$ cat src/rtl/mips_debug_pkg.sv
// Shared region, state and header definitions for the MIPS debug dump sequencer.
package mips_debug_pkg;

  typedef enum logic [1:0] {
    REGION_INSTR = 2'd0,
    REGION_REGS  = 2'd1,
    REGION_HILO  = 2'd2,
    REGION_MEM   = 2'd3
  } region_e;

  typedef enum logic [2:0] {
    S_IDLE   = 3'd0,
    S_HEADER = 3'd1,
    S_ADDR   = 3'd2,
    S_SAMPLE = 3'd3,
    S_SEND   = 3'd4,
    S_FINISH = 3'd5
  } dump_state_e;

  localparam logic [10:0] REGION_LEN_INSTR = 11'd256;
  localparam logic [10:0] REGION_LEN_REGS  = 11'd32;
  localparam logic [10:0] REGION_LEN_HILO  = 11'd2;
  localparam logic [10:0] REGION_LEN_MEM   = 11'd1024;

  localparam logic [7:0] DUMP_HEADER_BASE = 8'hA0;

  function automatic logic [9:0] region_last_addr(input logic [1:0] sel);
    logic [10:0] len;
    case (region_e'(sel))
      REGION_INSTR: len = REGION_LEN_INSTR;
      REGION_REGS:  len = REGION_LEN_REGS;
      REGION_HILO:  len = REGION_LEN_HILO;
      REGION_MEM:   len = REGION_LEN_MEM;
      default:      len = REGION_LEN_INSTR;
    endcase
    return 10'(len - 11'd1);
  endfunction

  function automatic logic [7:0] header_byte(input logic [1:0] sel);
    return DUMP_HEADER_BASE | {6'b000000, sel};
  endfunction

endpackage

$ cat src/rtl/uart_tx_byte.sv
// 8N1 UART byte transmitter with a valid/ready handshake; ready stays low
// from acceptance until the stop bit has fully elapsed.
module uart_tx_byte #(
  parameter int CLKS_PER_BIT = 434
) (
  input  logic       clk,
  input  logic       reset,
  input  logic       valid,
  input  logic [7:0] data,
  output logic       ready,
  output logic       tx
);

  localparam int CW = (CLKS_PER_BIT > 1) ? $clog2(CLKS_PER_BIT) : 1;
  localparam logic [CW-1:0] CNT_MAX = CW'(CLKS_PER_BIT - 1);

  logic          r_busy;
  logic [CW-1:0] r_cnt;
  logic [3:0]    r_bit;
  logic [9:0]    r_frame;

  // Frame shifter: bit 0 of r_frame is the line level, refilled with ones
  always_ff @(posedge clk) begin
    if (!reset) begin
      r_busy  <= 1'b0;
      r_cnt   <= '0;
      r_bit   <= 4'd0;
      r_frame <= 10'h3FF;
    end else if (!r_busy) begin
      if (valid) begin
        r_busy  <= 1'b1;
        r_cnt   <= '0;
        r_bit   <= 4'd0;
        r_frame <= {1'b1, data, 1'b0};
      end else begin
        r_frame <= 10'h3FF;
      end
    end else if (r_cnt == CNT_MAX) begin
      r_cnt <= '0;
      if (r_bit == 4'd9) begin
        r_busy  <= 1'b0;
        r_frame <= 10'h3FF;
      end else begin
        r_bit   <= r_bit + 4'd1;
        r_frame <= {1'b1, r_frame[9:1]};
      end
    end else begin
      r_cnt <= r_cnt + CW'(1);
    end
  end

  assign ready = ~r_busy;
  assign tx    = r_frame[0];

endmodule

$ cat src/rtl/debug_dumper.sv
// Walks one region of the MIPS debug inspection port and streams a header
// byte plus every word (MSB byte first) over a UART line.
module debug_dumper
  import mips_debug_pkg::*;
#(
  parameter int CLKS_PER_BIT = 434
) (
  input  logic        clk,
  input  logic        reset,
  input  logic        start,
  input  logic [1:0]  dumpSelect,
  output logic [9:0]  derreference,
  output logic [1:0]  select,
  input  logic [31:0] word,
  output logic        tx,
  output logic        busy,
  output logic        done
);

  dump_state_e r_state;
  logic [1:0]  r_sel;
  logic [9:0]  r_addr;
  logic [31:0] r_shift;
  logic [1:0]  r_byte;
  logic        r_busy;
  logic        r_done;

  logic        w_tx_valid;
  logic [7:0]  w_tx_data;
  logic        w_tx_ready;

  // Byte offered to the transmitter: header in HEADER, top of the shifter in SEND
  always_comb begin
    w_tx_valid = 1'b0;
    w_tx_data  = 8'h00;
    case (r_state)
      S_HEADER: begin
        w_tx_valid = 1'b1;
        w_tx_data  = header_byte(r_sel);
      end
      S_SEND: begin
        w_tx_valid = 1'b1;
        w_tx_data  = r_shift[31:24];
      end
      default: begin
        w_tx_valid = 1'b0;
        w_tx_data  = 8'h00;
      end
    endcase
  end

  // Dump sequencer; the address only moves on the 4th byte handshake, so it
  // is steady from ADDR through SEND and never passes the region's last word
  always_ff @(posedge clk) begin
    if (!reset) begin
      r_state <= S_IDLE;
      r_sel   <= 2'd0;
      r_addr  <= 10'd0;
      r_shift <= 32'd0;
      r_byte  <= 2'd0;
      r_busy  <= 1'b0;
      r_done  <= 1'b0;
    end else begin
      r_done <= 1'b0;
      case (r_state)
        S_IDLE: begin
          if (start) begin
            r_sel   <= dumpSelect;
            r_addr  <= 10'd0;
            r_busy  <= 1'b1;
            r_state <= S_HEADER;
          end
        end
        S_HEADER: begin
          if (w_tx_ready) begin
            r_state <= S_ADDR;
          end
        end
        S_ADDR: begin
          r_state <= S_SAMPLE;
        end
        S_SAMPLE: begin
          r_shift <= word;
          r_byte  <= 2'd0;
          r_state <= S_SEND;
        end
        S_SEND: begin
          if (w_tx_ready) begin
            r_shift <= {r_shift[23:0], 8'h00};
            r_byte  <= r_byte + 2'd1;
            if (r_byte == 2'd3) begin
              if (r_addr == region_last_addr(r_sel)) begin
                r_state <= S_FINISH;
              end else begin
                r_addr  <= r_addr + 10'd1;
                r_state <= S_ADDR;
              end
            end
          end
        end
        S_FINISH: begin
          if (w_tx_ready) begin
            r_done  <= 1'b1;
            r_busy  <= 1'b0;
            r_state <= S_IDLE;
          end
        end
        default: begin
          r_state <= S_IDLE;
        end
      endcase
    end
  end

  uart_tx_byte #(
    .CLKS_PER_BIT(CLKS_PER_BIT)
  ) u_uart_tx (
    .clk   (clk),
    .reset (reset),
    .valid (w_tx_valid),
    .data  (w_tx_data),
    .ready (w_tx_ready),
    .tx    (tx)
  );

  assign derreference = r_addr;
  assign select       = r_sel;
  assign busy         = r_busy;
  assign done         = r_done;

endmodule

$ cat config.mk
export PLATFORM = ihp-sg13g2
export DESIGN_NAME = debug_dumper
export DESIGN_NICKNAME = d
export VERILOG_FILES = /design/src/rtl/mips_debug_pkg.sv /design/src/rtl/uart_tx_byte.sv /design/src/rtl/debug_dumper.sv
export SDC_FILE = /design/constraint.sdc
export NUM_CORES = 1
export LEC_CHECK = 0
export ABC_AREA = 1
export BUFFER_PORTS_ARGS = -buffer_cell sg13g2_buf_2
export CAP_MARGIN = 10
export CELL_PAD_IN_SITES_DETAIL_PLACEMENT = 0
export CELL_PAD_IN_SITES_GLOBAL_PLACEMENT = 2
export CORE_ASPECT_RATIO = 1.2
export CORE_MARGIN = 18
export CORE_UTILIZATION = 35
export CTS_CLUSTER_SIZE = 5
export DETAILED_ROUTE_END_ITERATION = 8
export PLACE_DENSITY_LB_ADDON = 0.25
export SYNTH_ARGS = -nofsm -noshare
export SYNTH_HDL_FRONTEND = slang
export SYNTH_HIERARCHICAL = 1
export SYNTH_SLANG_ARGS = --single-unit
$ cat constraint.sdc
create_clock -name clk -period 2.4 [get_ports clk]
set_input_delay 0.24 -clock clk [delete_from_list [all_inputs] [get_ports clk]]
set_output_delay 0.24 -clock clk [all_outputs]
set_load 0.005 [all_outputs]
; Word-level counts from Yosys, hierarchy flattened
; Index checks and enable logic that the tools add are counted.
[classes]
n_addsub = 5
eq_ne = 20
mux = 42
reduce_logical = 14
[op_table]
columns = op, count
row1 = 2-to-1 mux 10 bit, 10
row2 = case mux 32 bit (2 select lines), 1
row3 = 2-to-1 mux 9 bit, 5
row4 = case mux 10 bit (4 select lines), 1
row5 = 2-to-1 mux 32 bit, 1
row6 = case mux 10 bit (2 select lines), 1
row7 = 2-to-1 mux 3 bit, 6
row8 = case mux 3 bit (6 select lines), 1
row9 = 2-to-1 mux 4 bit, 4
row10 = != test 2 bit (second input constant), 8
row11 = case mux 8 bit (2 select lines), 1
row12 = adder 10 x 1 -> 10 bit (second input constant), 1
row13 = == test 10 bit, 1
row14 = AND reduction 5 bit, 2
row15 = subtractor 10 x 1 -> 10 bit (second input constant), 1
row16 = adder 9 x 1 -> 9 bit (second input constant), 1
row17 = == test 9 bit (second input constant), 1
row18 = 2-to-1 mux 1 bit, 8
row19 = nonzero test 2 bit, 4
row20 = == test 2 bit (second input constant), 3
row21 = == test 3 x 2 -> 1 bit (second input constant), 2
row22 = == test 3 bit (second input constant), 2
row23 = AND reduction 2 bit, 3
row24 = AND reduction 3 bit, 2
row25 = 11 further kinds, 11
[totals]
input_bits = 37
out_inout_bits = 15
elab_cells = 92
regBits = 75

; Logic depth before layout (Yosys ltp)
[logic_depth]
ltp_word = 12
depth_mapped = 14
ltp_nobuf = 14

; Cells and area by module
; Netlist, hierarchy kept.
[modules_own_cells]
columns = mod, cells_per_inst, instances, area_per_inst_um2
row1 = debug_dumper, 344, 1, 5056.4
row2 = uart_tx_byte, 161, 1, 2384.1

; Worst setup path after synthesis
; Ideal clock, no wire load.
[synth_timing]
path_kind = register -> register
startpoint = reg r_state[2]
endpoint = reg u_uart_tx.r_bit[3]
stages_incl_launch_ff = 14
period_less_slack_ps = 1264
arrival_time_ps = 1146
slack_ps = 1136
required_ps = 2282
path_cell_list = dfrbpq_1 inv_2 nor3_1 buf_4 inv_1 nand2_1 inv_1 nor2_2 inv_4 nand2_2 inv_4 nor3_2 nor2b_1 nor2_2
[synth_via]
elab_chain_len = 5
[synth_rtl]
columns = item, line_no
row1 = "start, declared", debug_dumper.sv:20  ; dump_state_e r_state;
row2 = "start signal, assigned", debug_dumper.sv:56  ; r_state <= S_IDLE;
row3 = "start signal, assigned", debug_dumper.sv:71  ; r_state <= S_HEADER;
row4 = "start signal, assigned", debug_dumper.sv:76  ; r_state <= S_ADDR;
row5 = == test 3 bit / == test 3 x 1 -> 1 bit (equally long branches), debug_dumper.sv:36  ; case (r_state)
row6 = OR reduction 2 bit (no source line) (*), n/a
row7 = 2-to-1 mux 1 bit (*), debug_dumper.sv:36
row8 = net w_tx_valid, debug_dumper.sv:28  ; logic w_tx_valid;
row9 = nonzero test 2 bit (no source line) (*), n/a
row10 = AND reduction 3 bit (no source line) (*), n/a
row11 = "end signal, assigned", uart_tx_byte.sv:44  ; r_bit <= r_bit + 4'd1;
row12 = "end, declared", uart_tx_byte.sv:19  ; logic [3:0] r_bit;
; The timed path passes the listed nets; every way through them passes the cells marked *.
; A chain may end at the register's enable or synchronous reset.

; Worst setup path after layout
[layout_timing]
startpoint = reg r_state[2]
endpoint = reg r_addr[9] (netlist: derreference[9])
[layout_via]
elab_chain_len = 3
[layout_rtl]
columns = item, line_no
row1 = == test 3 bit / zero test 3 bit (equally long branches), debug_dumper.sv:65  ; case (r_state)
row2 = != test 2 bit (no source line) / nonzero test 2 bit (equally long branches), n/a
row3 = AND reduction 5 bit (no source line), n/a
row4 = "end signal, assigned", debug_dumper.sv:95  ; r_addr <= r_addr + 10'd1;
row5 = "end, declared", debug_dumper.sv:22  ; logic [9:0] r_addr;
; Several ways; a longest one is shown, not always the timed one.

==> metrics.md <==
| Metric | Value |
|---|---|
| HPWL Detailed | `11200 µm` |
| Final Max Tran Viols | `0` |
| H-Tree Depth | `4` |
| Post-DR wirelength/cell | `21.1 µm` |
| Worst-margin pin slew | `~0.28 ns` |
| XOR/XNOR share of the synthesized area | `0.390%` |
| Most common cell in the netlist | `a21oi_1` |
| Final Cycle Share | `a little under two thirds` |
| Final setup vio count | `0` |
| Post-synthesis compound-gate area fraction | `about 18%` |
| Longest Clk Path Bufs | `2` |
| Hold Crit Endpoint | `r_shift[4]` |
| Core area | `about 21000 µm²` |
| # clock sinks | `74` |
| Gp weighted congestion | `0.499` |
| Synthesis Warnings | `4` |
| FILL cells | `1325` |
| CTS root buffer | `buf_8` |
| Largest net degree at the start of global routing | `17` |
| CTS clk-pin slew, worst paths | `approximately 0.030 ns` |
| Critical path peak fanout | `8` |
| Failing checks | `fanout limit` |
| Hold crit path type | `input pin to flop` |
| Die area | `~33000 µm²` |
| Top cells by area, synth | `dfrbpq_1 (49%), a21oi_1 (10%), o21ai_1 (6.1%)` |
| Area share of and/or/nand/nor cells after synthesis | `25.0%` |
| Starting Density | `a little over a third` |
| Area Overhead vs Synth | `22.8%` |
| Syn Area/Cell | `between 10 and 15 µm²` |
| Share of layout cells above drive strength 1 | `between 10% and 20%` |
| Row cnt | `between 40 and 50` |
| CP endpoint kind | `flop` |
| Register area share after synthesis | `48.7%` |
| Synth cell types | `29` |
| HP Start | `word[4]` |
| First-pass GRT wire length | `22800 µm` |
| Total Routed Length | `approximately 14000 µm` |
| Synthesized flop and latch total | `74` |
| Post-DRT Antenna Nets | `0` |
| Achievable Freq | `0.653 GHz` |
| Util after Layout | `43.4%` |
| RSZ-0062 raised after global routing | `false` |
| Max capacitance violation total | `0` |
| Setup TNS | `0 ns` |
| Worst setup SP type | `flop` |
| Total track usage | `6.08%` |
| DIE WIDTH | `between 150 and 200 µm` |
| Hold Vio Cnt, Final | `0` |
| Leakage Power | `a little under 800 nW` |
| PortBufs | `just over 50` |
| Multiplexer share of the synthesized area | `0%` |
| Post-DR vias/cell | `~5.4` |
| Commonest cells post-synth | `a21oi_1 (86), dfrbpq_1 (74), nor2_1 (55), nand2_1 (50), o21ai_1 (50)` |
| Worst path required time | `2.57 ns` |
| ANT cells | `0` |
| Peak VDD IR | `about 24000 µV` |
| Mapped Cells | `~500` |
| Worst R2R Start | `r_state[2]` |
| Synthesized area | `roughly 7400 µm²` |
| Vias in the first global route | `between 3k and 4k` |
| Initial DRC count | `between 150 and 200` |
| CTS Hold Buffers Added | `0` |
| CP arrival | `between 1.5 and 2 ns` |
| Worst-Skew Late Latency | `roughly 0.29 ns` |
| CTS tree | `done` |
| GR Overflow Total | `0` |
| Overall power | `~4.7 mW` |
| Pins over their fanout limit | `1` |
| Final nets | `roughly 700` |
| Top_reg_cell synth | `dfrbpq_1` |
| Initial antenna violation count | `0` |
| DRC | `0` |
| Fin crit period | `1.53 ns` |
| Worst R2R Path Depth | `12` |
| Reg2reg end | `derreference[9]` |
| First drt pass iteration count | `4` |
| # IOs | `between 50 and 60` |
| Post-CTS Resized | `0` |
| Normalized max-slew margin | `roughly nine tenths` |
| Worst Hold Depth | `3` |
| Power Dens Cells | `512 nW/µm²` |
| Die Y | `196 µm` |
| Main combinational cell family by area after synthesis | `simple AND/OR/NAND/NOR gates` |
| Area leader, netlist | `dfrbpq_1` |
| DP Worst Slack | `roughly 0.88 ns` |
| Min Hold Slack | `approximately 0.15 ns` |
| Outcome | `complete, but fails checks` |
| Tapcells | `0` |
| Number of vias in the routed layout | `about 3.6k` |
| Reg2Reg Setup Slack | `~0.87 ns` |
| Crit path kind | `flop to flop` |
| Skew final | `slightly above 0.004 ns` |
| Min setup slack post-route | `0.869 ns` |
| CTS buffer count | `17` |
| # Post-CTS Setup Buffers | `0` |
| Share of the synthesized area in the top cell type | `between 40% and 50%` |
per-stage QoR:
stage | area [µm²] | std cells
2_1_floorplan | 7960 | 577
3_3_place_gp | 8350 | 639
3_5_place_dp | 8350 | 639
4_1_cts | 9130 | 662
5_1_grt | 9130 | 662
6_report | 9130 | 662
area by class of cell:
class / count / area [µm²] / share of cell area [%]
clock inverters: 6 / 32.7 / 0.358
tie cells: 74 / 537 / 5.88
inverters: 39 / 238 / 2.60
multi-input cells: 366 / 3230 / 35.4
clock buffers: 17 / 749 / 8.20
repair buffers: 86 / 719 / 7.87
flip-flops and latches: 74 / 3630 / 39.7
cells by family (layout without fill, tap and decap cells):
group,count (synthesis),after routing
other,2,74
AOI/OAI and AO/OA,146,146
buffers and inverters,63,148
xor gates and xnor gates,2,2
DFF,74,74
and+or+nand+nor,218,218
how the worst max path moves through the flow:
stage                           end  cells after the start       start  slack, ns
3_3_place_gp            r_shift[22]                      9  r_state[2]       0.92
6_report            derreference[9]                     12  r_state[2]       0.87
3_5_place_dp        derreference[9]                     12  r_state[2]       0.88
5_1_grt        u_uart_tx/r_frame[7]                     12  r_state[0]       0.68
2_1_floorplan    u_uart_tx/r_bit[3]                     13  r_state[2]       1.14
4_1_cts             derreference[9]                     12  r_state[2]       0.87
power breakdown:
group / internal (mW) / switching (mW)
Sequential: 2.09 / 0.138
Combinational: 0.363 / 0.669
Clock: 1.00 / 0.412
state kept, by name, indices dropped and copies added, names as in the netlist:
signal	count
u_uart_tx/r_busy	1
u_uart_tx/r_bit	4
r_shift	32
u_uart_tx/r_cnt	9
select	2
r_byte	2
u_uart_tx/r_frame	9
busy	1
done	1
r_state	3
derreference	10
layer usage:
metal   wire (µm)  vias to the layer above  global-route usage, %
Metal5          0                        -                      0
Metal4        181                        0                      0
Metal3       5760                       47                   9.00
Metal2       8060                     1524                   16.1
Metal1          -                     1980                      -
cell usage in the layout, fill, tap and decap left out:
| master | count |
|---|---|
| a21oi_1 | 86 |
| dfrbpq_1 | 74 |
| tiehi | 74 |
| nor2_1 | 55 |
| buf_2 | 52 |
| nand2_1 | 50 |
| o21ai_1 | 50 |
| nor2b_1 | 38 |
| inv_1 | 37 |
| buf_1 | 34 |
| nand3_1 | 32 |
| buf_16 | 16 |
| nor3_1 | 14 |
| nand2_2 | 9 |
| a22oi_1 | 8 |
| nor2_2 | 7 |
| inv_2 | 5 |
| nor3_2 | 3 |
| nand2b_1 | 3 |
| inv_4 | 3 |
| a21o_1 | 2 |
| nand3b_1 | 2 |
| nor2b_2 | 2 |
| xnor2_1 | 2 |
| nand4_1 | 1 |
| or2_1 | 1 |
| buf_8 | 1 |
| and3_1 | 1 |
worst max-delay path, cell delays in order (launching register included):
cell and delay (ns):
dfrbpq_1 0.23, inv_2 0.07, nor3_1 0.05, buf_1 0.11
buf_1 0.14, o21ai_1 0.07, nand2_1 0.12, nor2b_2 0.13
buf_1 0.17, nand2_2 0.15, nor2b_1 0.08, nor2b_1 0.04
nor2_1 0.05
(Power assumes the default switching activity.)
